## src/rtl/lsu_ctrl_if.sv

```systemverilog
// lsu_ctrl_if: groups the core-side request/response handshake and the
// data-memory port of the load/store unit into one bundle.
//   slave  modport : the load/store unit (takes requests, drives memory).
//   master modport : the environment (core execute stage + memory model).
// Signals:
//   req_valid/req_ready/req_we/req_funct3/req_addr/req_wdata/req_rd  request
//   resp_valid/resp_rdata/resp_rd/resp_err                           response
//   mem_req/mem_we/mem_addr/mem_strb/mem_wdata/mem_ack/mem_rdata     memory
interface lsu_ctrl_if #(
    parameter int XLEN = 32
);
    logic                 req_valid;
    logic                 req_ready;
    logic                 req_we;
    logic [2:0]           req_funct3;
    logic [XLEN-1:0]      req_addr;
    logic [XLEN-1:0]      req_wdata;
    logic [4:0]           req_rd;

    logic                 resp_valid;
    logic [XLEN-1:0]      resp_rdata;
    logic [4:0]           resp_rd;
    logic [1:0]           resp_err;

    logic                 mem_req;
    logic                 mem_we;
    logic [XLEN-1:0]      mem_addr;
    logic [XLEN/8-1:0]    mem_strb;
    logic [XLEN-1:0]      mem_wdata;
    logic                 mem_ack;
    logic [XLEN-1:0]      mem_rdata;

    modport slave (
        input  req_valid, req_we, req_funct3, req_addr, req_wdata, req_rd,
        output req_ready,
        output resp_valid, resp_rdata, resp_rd, resp_err,
        output mem_req, mem_we, mem_addr, mem_strb, mem_wdata,
        input  mem_ack, mem_rdata
    );

    modport master (
        output req_valid, req_we, req_funct3, req_addr, req_wdata, req_rd,
        input  req_ready,
        input  resp_valid, resp_rdata, resp_rd, resp_err,
        input  mem_req, mem_we, mem_addr, mem_strb, mem_wdata,
        output mem_ack, mem_rdata
    );
endinterface

```

## src/rtl/lsu_ctrl.sv

```systemverilog
// lsu_ctrl: single-outstanding RISC-V load/store unit between the execute
// stage and a variable-latency data-memory port.
// Ports:
//   clk  - clock, rising edge
//   rst  - asynchronous active-high reset
//   bus  - lsu_ctrl_if.slave: request/response handshake and memory port
// Flow: IDLE accepts a request; illegal funct3 or misaligned addresses go
// straight to RESP with an error; legal accesses go to ISSUE and hold mem_req
// until mem_ack or until TIMEOUT cycles pass; RESP pulses resp_valid once.
module lsu_ctrl #(
    parameter int XLEN    = 32,
    parameter int TIMEOUT = 16
) (
    input  logic            clk,
    input  logic            rst,
    lsu_ctrl_if.slave       bus
);
    localparam int NB = XLEN / 8;
    localparam int LW = $clog2(NB);

    typedef enum logic [1:0] {IDLE, ISSUE, RESP} state_t;

    state_t            state_q;
    logic [7:0]        cnt_q;
    logic              we_q;
    logic [2:0]        f3_q;
    logic [LW-1:0]     lane_q;
    logic [4:0]        rd_q;
    logic              mem_req_q;
    logic              mem_we_q;
    logic [XLEN-1:0]   mem_addr_q;
    logic [NB-1:0]     mem_strb_q;
    logic [XLEN-1:0]   mem_wdata_q;
    logic              resp_valid_q;
    logic [XLEN-1:0]   resp_rdata_q;
    logic [1:0]        resp_err_q;

    logic [LW-1:0]     lane_d;
    logic [XLEN-1:0]   addr_al_d;

    function automatic logic f3_legal(input logic we, input logic [2:0] f3);
        if (we)
            return (f3 inside {3'b000, 3'b001, 3'b010}) ||
                   (XLEN == 64 && f3 == 3'b011);
        else
            return (f3 inside {3'b000, 3'b001, 3'b010, 3'b100, 3'b101}) ||
                   (XLEN == 64 && (f3 == 3'b011 || f3 == 3'b110));
    endfunction

    // Access size in bytes is encoded by funct3[1:0] for every legal code.
    function automatic int nbytes(input logic [2:0] f3);
        return 1 << f3[1:0];
    endfunction

    function automatic logic misaligned(input logic [2:0] f3, input logic [2:0] a);
        case (f3[1:0])
            2'b01:   return a[0];
            2'b10:   return |a[1:0];
            2'b11:   return |a[2:0];
            default: return 1'b0;
        endcase
    endfunction

    function automatic logic [NB-1:0] strobe(input logic [2:0] f3, input logic [LW-1:0] lane);
        logic [NB-1:0] s;
        for (int i = 0; i < NB; i++)
            s[i] = (i >= int'(lane)) && (i < int'(lane) + nbytes(f3));
        return s;
    endfunction

    // Bytes above the access size are zeroed before the lane shift so the
    // unused lanes never carry stale register contents onto the bus.
    function automatic logic [XLEN-1:0] place(input logic [2:0] f3,
                                               input logic [XLEN-1:0] wd,
                                               input logic [LW-1:0] lane);
        logic [XLEN-1:0] m;
        for (int i = 0; i < XLEN; i++)
            m[i] = (i < 8 * nbytes(f3));
        return (wd & m) << {lane, 3'b000};
    endfunction

    function automatic logic [XLEN-1:0] extend(input logic [2:0] f3,
                                                input logic [XLEN-1:0] word,
                                                input logic [LW-1:0] lane);
        logic [XLEN-1:0] sh;
        sh = word >> {lane, 3'b000};
        case (f3)
            3'b000:  return XLEN'($signed(sh[7:0]));
            3'b001:  return XLEN'($signed(sh[15:0]));
            3'b010:  return XLEN'($signed(sh[31:0]));
            3'b100:  return XLEN'(sh[7:0]);
            3'b101:  return XLEN'(sh[15:0]);
            3'b110:  return XLEN'(sh[31:0]);
            default: return sh;
        endcase
    endfunction

    assign lane_d    = bus.req_addr[LW-1:0];
    assign addr_al_d = {bus.req_addr[XLEN-1:LW], {LW{1'b0}}};

    always_ff @(posedge clk or posedge rst) begin
        if (rst) begin
            state_q      <= IDLE;
            cnt_q        <= '0;
            we_q         <= 1'b0;
            f3_q         <= '0;
            lane_q       <= '0;
            rd_q         <= '0;
            mem_req_q    <= 1'b0;
            mem_we_q     <= 1'b0;
            mem_addr_q   <= '0;
            mem_strb_q   <= '0;
            mem_wdata_q  <= '0;
            resp_valid_q <= 1'b0;
            resp_rdata_q <= '0;
            resp_err_q   <= 2'b00;
        end else begin
            resp_valid_q <= 1'b0;
            case (state_q)
                IDLE: begin
                    if (bus.req_valid) begin
                        we_q   <= bus.req_we;
                        f3_q   <= bus.req_funct3;
                        lane_q <= lane_d;
                        rd_q   <= bus.req_rd;
                        if (!f3_legal(bus.req_we, bus.req_funct3)) begin
                            state_q      <= RESP;
                            resp_valid_q <= 1'b1;
                            resp_err_q   <= 2'b11;
                            resp_rdata_q <= '0;
                        end else if (misaligned(bus.req_funct3, bus.req_addr[2:0])) begin
                            state_q      <= RESP;
                            resp_valid_q <= 1'b1;
                            resp_err_q   <= 2'b01;
                            resp_rdata_q <= '0;
                        end else begin
                            state_q     <= ISSUE;
                            cnt_q       <= '0;
                            mem_req_q   <= 1'b1;
                            mem_we_q    <= bus.req_we;
                            mem_addr_q  <= addr_al_d;
                            mem_strb_q  <= bus.req_we ? strobe(bus.req_funct3, lane_d) : '0;
                            mem_wdata_q <= bus.req_we ?
                                           place(bus.req_funct3, bus.req_wdata, lane_d) : '0;
                        end
                    end
                end
                ISSUE: begin
                    // An ack in the same cycle the counter expires still wins.
                    if (bus.mem_ack) begin
                        state_q      <= RESP;
                        mem_req_q    <= 1'b0;
                        resp_valid_q <= 1'b1;
                        resp_err_q   <= 2'b00;
                        resp_rdata_q <= we_q ? '0 : extend(f3_q, bus.mem_rdata, lane_q);
                    end else if (cnt_q + 8'd1 == 8'(TIMEOUT)) begin
                        state_q      <= RESP;
                        mem_req_q    <= 1'b0;
                        resp_valid_q <= 1'b1;
                        resp_err_q   <= 2'b10;
                        resp_rdata_q <= '0;
                    end else begin
                        cnt_q <= cnt_q + 8'd1;
                    end
                end
                RESP: begin
                    state_q <= IDLE;
                end
                default: begin
                    state_q   <= IDLE;
                    mem_req_q <= 1'b0;
                end
            endcase
        end
    end

    assign bus.req_ready  = (state_q == IDLE);
    assign bus.resp_valid = resp_valid_q;
    assign bus.resp_rdata = resp_rdata_q;
    assign bus.resp_rd    = rd_q;
    assign bus.resp_err   = resp_err_q;
    assign bus.mem_req    = mem_req_q;
    assign bus.mem_we     = mem_we_q;
    assign bus.mem_addr   = mem_addr_q;
    assign bus.mem_strb   = mem_strb_q;
    assign bus.mem_wdata  = mem_wdata_q;
endmodule

```

## src/flat_wrapper.sv

```systemverilog
// flat-port wrapper written by rule: the top's interface ports become plain ports
module lsu_ctrl_flat 
#(
    parameter int XLEN    = 32,
    parameter int TIMEOUT = 16
)
  (clk, rst, bus_req_valid, bus_req_we, bus_req_funct3, bus_req_addr, bus_req_wdata, bus_req_rd, bus_req_ready, bus_resp_valid, bus_resp_rdata, bus_resp_rd, bus_resp_err, bus_mem_req, bus_mem_we, bus_mem_addr, bus_mem_strb, bus_mem_wdata, bus_mem_ack, bus_mem_rdata);
  lsu_ctrl_if #(.XLEN(XLEN)) bus_i ();
  input  logic clk;
  input  logic rst;
  input wire logic [$bits(bus_i.req_valid)-1:0] bus_req_valid;
  input wire logic [$bits(bus_i.req_we)-1:0] bus_req_we;
  input wire logic [$bits(bus_i.req_funct3)-1:0] bus_req_funct3;
  input wire logic [$bits(bus_i.req_addr)-1:0] bus_req_addr;
  input wire logic [$bits(bus_i.req_wdata)-1:0] bus_req_wdata;
  input wire logic [$bits(bus_i.req_rd)-1:0] bus_req_rd;
  output wire logic [$bits(bus_i.req_ready)-1:0] bus_req_ready;
  output wire logic [$bits(bus_i.resp_valid)-1:0] bus_resp_valid;
  output wire logic [$bits(bus_i.resp_rdata)-1:0] bus_resp_rdata;
  output wire logic [$bits(bus_i.resp_rd)-1:0] bus_resp_rd;
  output wire logic [$bits(bus_i.resp_err)-1:0] bus_resp_err;
  output wire logic [$bits(bus_i.mem_req)-1:0] bus_mem_req;
  output wire logic [$bits(bus_i.mem_we)-1:0] bus_mem_we;
  output wire logic [$bits(bus_i.mem_addr)-1:0] bus_mem_addr;
  output wire logic [$bits(bus_i.mem_strb)-1:0] bus_mem_strb;
  output wire logic [$bits(bus_i.mem_wdata)-1:0] bus_mem_wdata;
  input wire logic [$bits(bus_i.mem_ack)-1:0] bus_mem_ack;
  input wire logic [$bits(bus_i.mem_rdata)-1:0] bus_mem_rdata;
  assign bus_i.req_valid = bus_req_valid;
  assign bus_i.req_we = bus_req_we;
  assign bus_i.req_funct3 = bus_req_funct3;
  assign bus_i.req_addr = bus_req_addr;
  assign bus_i.req_wdata = bus_req_wdata;
  assign bus_i.req_rd = bus_req_rd;
  assign bus_req_ready = bus_i.req_ready;
  assign bus_resp_valid = bus_i.resp_valid;
  assign bus_resp_rdata = bus_i.resp_rdata;
  assign bus_resp_rd = bus_i.resp_rd;
  assign bus_resp_err = bus_i.resp_err;
  assign bus_mem_req = bus_i.mem_req;
  assign bus_mem_we = bus_i.mem_we;
  assign bus_mem_addr = bus_i.mem_addr;
  assign bus_mem_strb = bus_i.mem_strb;
  assign bus_mem_wdata = bus_i.mem_wdata;
  assign bus_i.mem_ack = bus_mem_ack;
  assign bus_i.mem_rdata = bus_mem_rdata;
  lsu_ctrl #(.XLEN(XLEN), .TIMEOUT(TIMEOUT)) u_core (.clk(clk), .rst(rst), .bus(bus_i));
endmodule
```

## config.mk

```make
export PLATFORM = asap7
export DESIGN_NAME = lsu_ctrl_flat
export DESIGN_NICKNAME = d
export VERILOG_FILES = /design/src/rtl/lsu_ctrl_if.sv /design/src/rtl/lsu_ctrl.sv /design/src/flat_wrapper.sv
export SDC_FILE = /design/constraint.sdc
export NUM_CORES = 1
export LEC_CHECK = 0
export ABC_AREA = 1
export BUFFER_PORTS_ARGS = -buffer_cell BUFx2_ASAP7_75t_R
export CORE_MARGIN = 1.2
export CORE_UTILIZATION = 30
export CORNER = TC
export CTS_CLUSTER_SIZE = 25
export DETAILED_ROUTE_END_ITERATION = 10
export GPL_TIMING_DRIVEN = 0
export PLACE_DENSITY = 0.5
export SKIP_CTS_REPAIR_TIMING = 1
export SLEW_MARGIN = 20
export SYNTH_ARGS = -nofsm -noshare
export SYNTH_HDL_FRONTEND = slang
export SYNTH_SLANG_ARGS = --single-unit
```

## constraint.sdc

```tcl
# times in ps, capacitances in fF
create_clock -name clk -period 490 [get_ports clk]
set_input_delay 24.5 -clock clk [delete_from_list [all_inputs] [get_ports clk]]
set_output_delay 24.5 -clock clk [all_outputs]
set_load 2 [all_outputs]
```

==> results of run 1 <==
## layer usage
layer	vias to the layer above	routed length [µm]
M1	3664	-
M2	5033	1280
M3	450	1450
M4	140	265
M5	0	146
M6	0	0
M7	-	0
## final timing paths
check | startpoint | end | slack, ps | cells past startpoint
worst max register to register | u_core.cnt_q[0]$_DFFE_PP0P_ | u_core.bus.resp_rdata[10]$_DFFE_PP0P_ | 199 | 7
worst max-delay path | u_core.cnt_q[0]$_DFFE_PP0P_ | u_core.bus.resp_rdata[10]$_DFFE_PP0P_ | 199 | 7
max in group asynchronous | rst | u_core.bus.mem_wdata[26]$_DFFE_PP0P_ | 407 | 7
worst min register to register | u_core.bus.resp_rdata[4]$_DFFE_PP0P_ | u_core.bus.resp_rdata[4]$_DFFE_PP0P_ | 56 | 1
worst min-delay path | bus_mem_rdata[19] | u_core.bus.resp_rdata[19]$_DFFE_PP0P_ | 4 | 6
min in group asynchronous | rst | u_core.bus.resp_rdata[9]$_DFFE_PP0P_ | 15 | 6
## critical path, cell delays in order, from the launching register on
cell and delay [ps]:
DFFASRHQNx1 79, NOR2x2 34, NAND2x2 27, OAI21x1 21, NOR2x2 21, NOR2x2 31, BUFx6f 34, OAI21x1 14
## layout make-up
cell class,count,area [µm²],share of cell area
clock inverter,12,1.05,0.00656
multi-input combinational,498,51.9,0.324
tap,140,4.08,0.0255
sequential,124,47.0,0.294
inverter,131,5.89,0.0368
clock buffer,20,3.95,0.0247
buffer,54,6.09,0.0381
timing repair buffer,462,34.5,0.216
tie,126,5.51,0.0344
## cells in the mapped netlist, drive strengths merged
cell type / count / area share
XOR2: 4 / 0.0058
TIELO: 1 / 0.00039
AOI21: 28 / 0.029
NAND2: 54 / 0.050
NAND3: 5 / 0.0072
AND3: 23 / 0.019
BUF: 54 / 0.055
AO22: 7 / 0.0083
AO21: 77 / 0.061
INV: 131 / 0.053
NOR2: 101 / 0.082
TIEHI: 1 / 0.00039
OA21: 32 / 0.029
AOI221: 12 / 0.022
DFFASRHQN: 124 / 0.42
AND2: 50 / 0.040
NOR3: 1 / 0.0014
OAI22: 9 / 0.012
OAI21: 95 / 0.10
## per-stage QoR
step | setup TNS (ps) | utilization | cells | power, mW
final | 0 | 0.442 | 1567 | 1.29
after global routing | 0 | 0.442 | 1567 | 1.34
after CTS | 0 | 0.392 | 1323 | 1.22
after detailed placement | 0 | 0.379 | 1291 | 0.902
after global placement | -490 | 0.376 | 1288 | 0.899
after floorplan | 0 | - | 933 | 0.760
## kinds of logic (layout without fill, tap and decap cells)
group,count (synthesis),after routing,synth area share
other,2,126,0.000789
buffers and inverters,185,679,0.108
AND/OR/NAND/NOR,234,234,0.200
AO/OA/AOI/OAI,260,260,0.262
XOR/XNOR,4,4,0.00578
flip-flops,124,124,0.424
## registers in the layout, summed over array words and instances, names as in the netlist, 3 cells and up
register	flops
u_core.bus.mem_addr	30
u_core.cnt_q	8
u_core.f3_q	3
u_core.bus.resp_rdata	32
u_core.bus.mem_wdata	32
u_core.bus.resp_rd	5
u_core.bus.mem_strb	4
## where the power goes
part	internal (mW)	switching, mW	leakage [nW]
registers	0.334	0.0519	19.4
logic	0.286	0.300	97.8
clock network	0.178	0.139	7.11
total	0.798	0.491	124
==> flow_metrics.env, run 1 <==
export IMPL_use_m4=0.0310
export IMPL_drt_iter0_drc=101
export IMPL_vdd_drop_max_uv=2410
export IMPL_final_cell_area_um2=160
export IMPL_startpoint_type="register"
export IMPL_dieArea_um2=468
export IMPL_wirelength_um=3150
export IMPL_initial_utilization=0.306
export IMPL_ys_warnings_count=1
export IMPL_diodes=0
export IMPL_endpoint_kind="register"
export IMPL_rsz0062_at_grt="false"
export IMPL_synth_avg_cell_area_um2=0.137
export IMPL_cts_tree="built"
export IMPL_cp_max_fo=10
export IMPL_grtUsageTotal=0.0786
export IMPL_htreeDepth=4
export IMPL_p_leak_nw=124
export IMPL_cts_buffer_depth=2
export IMPL_place_gp_congestion=0.547
export IMPL_hold_violations=0
export IMPL_num_rows=70
export IMPL_fillerInstances=2050
export IMPL_dpl_hpwl_um=2370
export IMPL_grt_pass1_wl_um=4500
export IMPL_min_period_over_period=0.593
export IMPL_critical_path_arrival_ps=354
export IMPL_top_usage_layer="M2"
export IMPL_hold_class="input pin to register"
export IMPL_drtAntennaViolNets=0
export IMPL_layout_min_cycle_time_ps=291
export IMPL_cts_root_buf="BUFx4"
export IMPL_timing_fmax_mhz=3440
export IMPL_cts_reportedPaths_clkPinSlew_ps=15
export IMPL_areaGrowthSynthToFinish_pct=44.3
export IMPL_dr_pass1_iters=3
export IMPL_clock_sinks=124
export IMPL_grt_overflow=0
export IMPL_yosysSeqAreaShare=0.424
export IMPL_final_cell_mix="483 x BUFx2, 126 x INVx1, 124 x DFFASRHQNx1, 124 x TIEHIx1, 96 x NOR2x1"
export IMPL_place_area_um2=137
export IMPL_netlist_cell_type_count=30
export IMPL_portBuffers=215
export IMPL_finalNetCount=1523
export IMPL_drive_gt1_frac=0.462
export IMPL_p_per_area_nw_per_um2=8060
export IMPL_maxSlewViolCount=0
export IMPL_routedWlPerCell_um=2.01
export IMPL_die_h_um=21.6
export IMPL_final_common_cell="BUFx2"
export IMPL_core_um2=362
export IMPL_grt_use_m3=0.142
export IMPL_viasPerCell=5.93
export IMPL_outcome="finished clean"
export IMPL_worst_pin_slew_ps=113
export IMPL_grt_max_degree=43
export IMPL_syn_inst=809
export IMPL_grt_pass1_vias=7911
export IMPL_setup_viol_count_final=0
export IMPL_worst_slack_ps=199
export IMPL_clock_latency_ps=86
export IMPL_die_w_um=21.6
export IMPL_dp_slack_ps=199
export IMPL_fin_skew_ps=5.51
export IMPL_worstSetupPathType="register to register"
export IMPL_relSlewSlack=0.648
export IMPL_grtUsagem2=0.185
export IMPL_required_ps=553
export IMPL_num_vias=9287
export IMPL_hold_slack_ps=3.95
export IMPL_ios=220
export IMPL_syn_area_um2=111
export IMPL_drcViolationCount=0
export IMPL_numCtsBuffers=17
export IMPL_yosys_register_bits=124
export IMPL_maxCapViolCount=0
No activity file was read; power rests on OpenSTA's default activity.
==> inputs of run 2 (changes only) <==
--- a/config.mk
+++ b/config.mk
@@ -5,7 +5,7 @@
 export SDC_FILE = /design/constraint.sdc
 export NUM_CORES = 1
 export LEC_CHECK = 0
-export ABC_AREA = 1
+export ABC_AREA = 0
 export BUFFER_PORTS_ARGS = -buffer_cell BUFx2_ASAP7_75t_R
 export CORE_MARGIN = 1.2
 export CORE_UTILIZATION = 30
==> constraint.sdc (replaced) <==
# times in ps, capacitances in fF
create_clock -name clk -period 290 [get_ports clk]
set_input_delay 14.5 -clock clk [delete_from_list [all_inputs] [get_ports clk]]
set_output_delay 14.5 -clock clk [all_outputs]
set_load 2 [all_outputs]
==> run 2 against run 1 <==
Fmax grew 3.1%. Register-to-register slack got worse by 190 ps. Setup slack worse by 190 ps. Flip-flop and latch count unchanged. Critical path type unchanged. Largest cell class is now flip-flops and latches.
==> flow_metrics.env, run 2 <==
export IMPL_clock_latency_ps=85
export IMPL_grtUsageTotal=0.0782
export IMPL_die_h_um=20.8
export IMPL_cts_reportedPaths_clkPinSlew_ps=15
export IMPL_dp_cells=1201
export IMPL_drcViolationCount=0
export IMPL_drtAntennaViolNets=0
export IMPL_p_leak_nw=120
export IMPL_grt_overflow=0
export IMPL_cp_max_fo=10
export IMPL_timing_fmax_mhz=3550
export IMPL_drive_gt1_frac=0.533
export IMPL_cts_buffer_depth=2
export IMPL_place_gp_congestion=0.557
export IMPL_relSlewSlack=0.474
export IMPL_yosysSeqAreaShare=0.463
export IMPL_final_cell_area_um2=151
export IMPL_startpoint_type="register"
export IMPL_maxCapViolCount=0
export IMPL_hold_class="input pin to register"
export IMPL_grt_pass1_wl_um=4200
export IMPL_cpMostUsedCell="BUFx6f"
export IMPL_clock_sinks=124
export IMPL_wirelength_um=2970
export IMPL_final_common_cell="BUFx2"
export IMPL_grt_max_degree=48
export IMPL_yosys_register_bits=124
export IMPL_num_vias=8990
export IMPL_critical_path_arrival_ps=343
export IMPL_numCtsBuffers=17
export IMPL_netlist_cell_type_count=38
export IMPL_worstSetupPathType="register to register"
export IMPL_die_w_um=20.8
export IMPL_vdd_drop_max_uv=4610
export IMPL_required_ps=351
export IMPL_fin_tns_setup_ps=0
export IMPL_dp_slack_ps=-15.5
export IMPL_synth_avg_cell_area_um2=0.140
export IMPL_layout_min_cycle_time_ps=282
export IMPL_synth_common_cells="125 x INVx1, 124 x DFFASRHQNx1, 63 x OA21x2"
export IMPL_routedWlPerCell_um=2.00
export IMPL_portBuffers=217
export IMPL_yosysTopAreaCell="DFFASRHQNx1"
export IMPL_place_area_um2=128
export IMPL_critPathMaxStageDelay_ps=70
export IMPL_slowest_stage="DFFASRHQNx1"
export IMPL_worst_pin_slew_ps=168
export IMPL_diodes=0
export IMPL_yosysMostFrequentCell="INVx1"
export IMPL_setup_viol_count_final=0
export IMPL_rsz0062_at_grt="false"
export IMPL_hold_slack_ps=3.20
export IMPL_cts_root_buf="BUFx4"
export IMPL_worst_slack_ps=8.16
export IMPL_num_rows=67
export IMPL_core_um2=331
export IMPL_outcome="finished clean"
export IMPL_fillerInstances=1818
export IMPL_final_cell_mix="495 x BUFx2, 124 x INVx1, 124 x DFFASRHQNx1, 124 x TIEHIx1, 63 x OA21x2"
export IMPL_syn_area_um2=101
export IMPL_path_cells="BUFx6f -> OA211x2 -> OR5x2 -> BUFx6f -> AND3x2 -> OAI22x1"
export IMPL_instances_no_fill=1485
export IMPL_ios=220
export IMPL_p_per_area_nw_per_um2=13300
export IMPL_endpoint_kind="register"
export IMPL_initial_utilization=0.306
export IMPL_fin_skew_ps=5.94
export IMPL_maxSlewViolCount=0
export IMPL_ys_warnings_count=1
export IMPL_grt_pass1_vias=7359
export IMPL_syn_inst=724
export IMPL_synth_area_leaders="DFFASRHQNx1 46%, OA21x2 6.3%, OAI22x1 6.0%"
export IMPL_finalNetCount=1447
export IMPL_cts_tree="built"
export IMPL_dpl_hpwl_um=2210
export IMPL_dr_pass1_iters=4
export IMPL_drt_iter0_drc=177
export IMPL_viasPerCell=6.05
export IMPL_synth_top_area_share=0.463
export IMPL_hold_violations=0
export IMPL_async_flop_share=1.00
export IMPL_dieArea_um2=432
export IMPL_min_period_over_period=0.972
export IMPL_areaGrowthSynthToFinish_pct=49.2
export IMPL_synthFlopType="DFFASRHQNx1"
export IMPL_htreeDepth=4
==> run 2: cell types whose count changed in the layout (fill, tap and decap cells not counted), sizes merged, moves of 6 or more <==
cell	change
AND2	-7
AO21	-34
AO22	+17
AOI21	-9
AOI22	+10
AOI221	-12
NOR2	-95
OA21	+31
OAI21	-75
OAI22	+33
OR2	+35
OR3	+11
OR4	+6
==> run 2: cell families after synthesis <==
logic type                count (synthesis)  share of synthesized area
AOI/OAI and AO/OA                       229                      0.261
xor gates and xnor gates                  2                    0.00316
buffers and inverters                   175                     0.0994
DFF                                     124                      0.463
other                                     2                   0.000862
and+or+nand+nor                         192                      0.172
==> run 2: final timing paths <==
| kind | start | to | slack, ps | cells after the start |
|---|---|---|---|---|
| worst min-delay path | bus_req_funct3[2] | u_core.bus.resp_err[1]$_DFFE_PP0P_ | 3 | 5 |
| worst max register to register | u_core.lane_q[1]$_DFFE_PP0P_ | u_core.bus.resp_rdata[18]$_DFFE_PP0P_ | 8 | 6 |
| worst max-delay path | u_core.lane_q[1]$_DFFE_PP0P_ | u_core.bus.resp_rdata[18]$_DFFE_PP0P_ | 8 | 6 |
| worst min register to register | u_core.bus.resp_rdata[6]$_DFFE_PP0P_ | u_core.bus.resp_rdata[6]$_DFFE_PP0P_ | 56 | 1 |
| min in group asynchronous | rst | u_core.bus.resp_rd[0]$_DFFE_PP0P_ | 6 | 6 |
| max in group asynchronous | rst | u_core.cnt_q[3]$_DFFE_PP0P_ | 201 | 7 |
==> run 2: worst max-delay path, delay by kind of cell, from the launching register on <==
family,cells,cell delay [ps]
flip-flops,1,70
AND/OR/NAND/NOR,2,86
buffers and inverters,2,55
AO/OA/AOI/OAI,2,46
==> run 2: routing by layer <==
metal	global-route usage	vias to the layer above	routed length, µm
M7	0	-	0
M6	0	0	0
M5	0.0342	2	163
M4	0.0270	153	217
M3	0.140	451	1380
M2	0.185	4902	1210
M1	-	3482	-
==> run 2: layout make-up <==
cell class | count | area (µm²) | area share
inverters | 127 | 5.64 | 0.0373
tie cells | 126 | 5.51 | 0.0364
repair buffers | 471 | 35.3 | 0.233
multi-input cells | 423 | 44.4 | 0.293
plain buffers | 48 | 4.53 | 0.0299
clock inverters | 11 | 1.01 | 0.00664
well taps | 134 | 3.91 | 0.0258
flip-flops and latches | 124 | 47.0 | 0.310
clock buffers | 21 | 4.13 | 0.0272
==> run 2: metrics by stage <==
step,utilization,power [mW]
after floorplan,-,1.17
after detailed placement,0.385,1.39
after global placement,0.382,1.38
after CTS,0.401,1.94
after global routing,0.457,2.09
final,0.457,2.01
==> run 2: power by group <==
part | switching (mW) | leakage [nW] | internal (mW)
clock network | 0.232 | 7.32 | 0.312
registers | 0.0569 | 20.0 | 0.550
logic | 0.430 | 93.2 | 0.430
==> inputs of run 3 (changes only) <==
--- a/config.mk
+++ b/config.mk
@@ -6,13 +6,14 @@
 export NUM_CORES = 1
 export LEC_CHECK = 0
 export ABC_AREA = 0
-export BUFFER_PORTS_ARGS = -buffer_cell BUFx2_ASAP7_75t_R
+export BUFFER_PORTS_ARGS = -buffer_cell BUFx4_ASAP7_75t_R
 export CORE_MARGIN = 1.2
 export CORE_UTILIZATION = 30
 export CORNER = TC
 export CTS_CLUSTER_SIZE = 25
 export DETAILED_ROUTE_END_ITERATION = 10
 export GPL_TIMING_DRIVEN = 0
+export MAX_ROUTING_LAYER = M5
 export PLACE_DENSITY = 0.5
 export SKIP_CTS_REPAIR_TIMING = 1
 export SLEW_MARGIN = 20
==> run 3 against run 2 <==
Fmax is 0.18% lower. Clock power is 4.8% higher. Die area stayed put. Largest cell class unchanged. Core utilization is 0.57 points higher. Global-route usage is 2.6 points higher. Critical path depth is 1 higher.
==> flow_metrics.env, run 3 (synthesis results as in run 2) <==
export IMPL_outcome="finished clean"
export IMPL_combPwrFrac=0.437
export IMPL_maxSlewViolCount=0
export IMPL_critical_path_arrival_ps=344
export IMPL_fin_util=0.463
export IMPL_viasPerCell=6.12
export IMPL_die_w_um=20.8
export IMPL_num_vias=8702
export IMPL_required_ps=352
export IMPL_drcViolationCount=0
export IMPL_worst_pin_slew_ps=167
export IMPL_multi_input_area_um2=44.4
export IMPL_cts_root_buf="BUFx4"
export IMPL_htreeDepth=4
export IMPL_pwr_share_clk=0.273
export IMPL_grt_pass1_wl_um=4250
export IMPL_grt_overflow=0
export IMPL_die_h_um=20.8
export IMPL_ios=220
export IMPL_worstSetupPathType="register to register"
export IMPL_grt_max_degree=52
export IMPL_clock_sinks=124
export IMPL_vdd_drop_max_uv=3910
export IMPL_timing_fmax_mhz=3540
export IMPL_relSlewSlack=0.480
export IMPL_drive_gt1_frac=0.510
export IMPL_portBuffers=217
export IMPL_fin_skew_ps=5.22
export IMPL_dp_slack_ps=-17.2
export IMPL_worst_slack_ps=7.64
export IMPL_p_leak_nw=130
export IMPL_diodes=0
export IMPL_grt_pass1_vias=7340
export IMPL_power_share_switching=0.330
export IMPL_switchingPower_mw=0.689
export IMPL_grtUsageTotal=0.104
export IMPL_final_cell_area_um2=153
export IMPL_dpl_hpwl_um=2240
export IMPL_maxCapViolCount=0
export IMPL_place_gp_congestion=0.620
export IMPL_setup_viol_count_final=0
export IMPL_dr_pass1_iters=6
export IMPL_final_cell_mix="218 x BUFx2, 218 x BUFx4, 124 x INVx1, 124 x DFFASRHQNx1, 124 x TIEHIx1"
export IMPL_fillerInstances=1808
export IMPL_dieArea_um2=432
export IMPL_routedWlPerCell_um=2.11
export IMPL_hold_violations=0
export IMPL_areaGrowthSynthToFinish_pct=51.1
export IMPL_startpoint_type="register"
export IMPL_endpoint_kind="register"
export IMPL_core_um2=331
export IMPL_layout_min_cycle_time_ps=282
export IMPL_cts_tree="built"
export IMPL_place_area_um2=134
export IMPL_clock_latency_ps=85
export IMPL_drt_iter0_drc=114
export IMPL_seqCellArea_um2=47.0
export IMPL_intPower_mw=1.40
export IMPL_wirelength_um=2990
export IMPL_rsz0062_at_grt="true"
export IMPL_num_rows=67
export IMPL_cts_reportedPaths_clkPinSlew_ps=15
export IMPL_p_per_area_nw_per_um2=13600
export IMPL_numCtsBuffers=17
export IMPL_cp_max_fo=10
export IMPL_min_period_over_period=0.974
export IMPL_finalNetCount=1383
export IMPL_initial_utilization=0.306
export IMPL_cts_buffer_depth=2
export IMPL_hold_class="input pin to register"
export IMPL_drtAntennaViolNets=0
export IMPL_seqPwrFrac=0.290
-- run 3: changes by cell type in the layout (fill, tap and decap cells not counted), sizes merged --
cell | previous run | this run
BUF | 540 | 485
INV | 138 | 129
-- run 3: critical path, stage by stage (launching register included) --
cell         delay (ps)
DFFASRHQNx1          68
BUFx6f               26
NAND2x1               8
OA211x2              35
OR4x2                57
BUFx6f               28
OA21x2               20
OAI22x1              14
-- run 3: final cells by class --
class | instances | area share
repair buffers | 407 | 0.241
plain buffers | 48 | 0.0296
clock buffers | 30 | 0.0339
inverters | 127 | 0.0368
tie cells | 126 | 0.0359
multi-input cells | 423 | 0.290
flip-flops and latches | 124 | 0.307
clock inverters | 2 | 0.00114
well taps | 134 | 0.0255
-- run 3: final timing paths --
path	slack, ps	end	from	cells past startpoint
min in group asynchronous	16	u_core.bus.resp_rd[0]$_DFFE_PP0P_	rst	6
setup / recovery	8	u_core.bus.resp_rdata[9]$_DFFE_PP0P_	u_core.lane_q[1]$_DFFE_PP0P_	7
hold / removal	5	u_core.f3_q[1]$_DFFE_PP0P_	bus_req_funct3[1]	4
max in group asynchronous	193	u_core.bus.mem_wdata[22]$_DFFE_PP0P_	rst	7
hold reg to reg	56	u_core.bus.mem_wdata[8]$_DFFE_PP0P_	u_core.bus.mem_wdata[8]$_DFFE_PP0P_	1
setup reg to reg	8	u_core.bus.resp_rdata[9]$_DFFE_PP0P_	u_core.lane_q[1]$_DFFE_PP0P_	7
-- run 3: power by group through the flow --
stage | Combinational (mW) | Sequential, mW | Clock (mW)
after global routing | 0.957 | 0.612 | 0.599
after global placement | 0.843 | 0.618 | 0
final | 0.911 | 0.606 | 0.570
after floorplan | 0.557 | 0.611 | 0
after CTS | 0.849 | 0.609 | 0.580
after detailed placement | 0.847 | 0.617 | 0
-- run 3: stage by stage --
stage	hold WS, ps	instances	TNS (ps)	power, mW
2_1_floorplan	21.2	848	0	1.17
3_3_place_gp	48.5	1199	-543	1.46
3_5_place_dp	42.2	1201	-487	1.46
4_1_cts	-51.6	1233	-623	2.04
5_1_grt	0.371	1421	-0.171	2.17
6_report	5.40	1421	0	2.09
-- run 3: metal layers --
layer	wire length [µm]	global-route usage	up-vias
M7	0	-	-
M6	0	-	0
M5	142	0.0321	0
M4	197	0.0315	154
M3	1410	0.146	433
M2	1240	0.185	4761
M1	-	-	3354
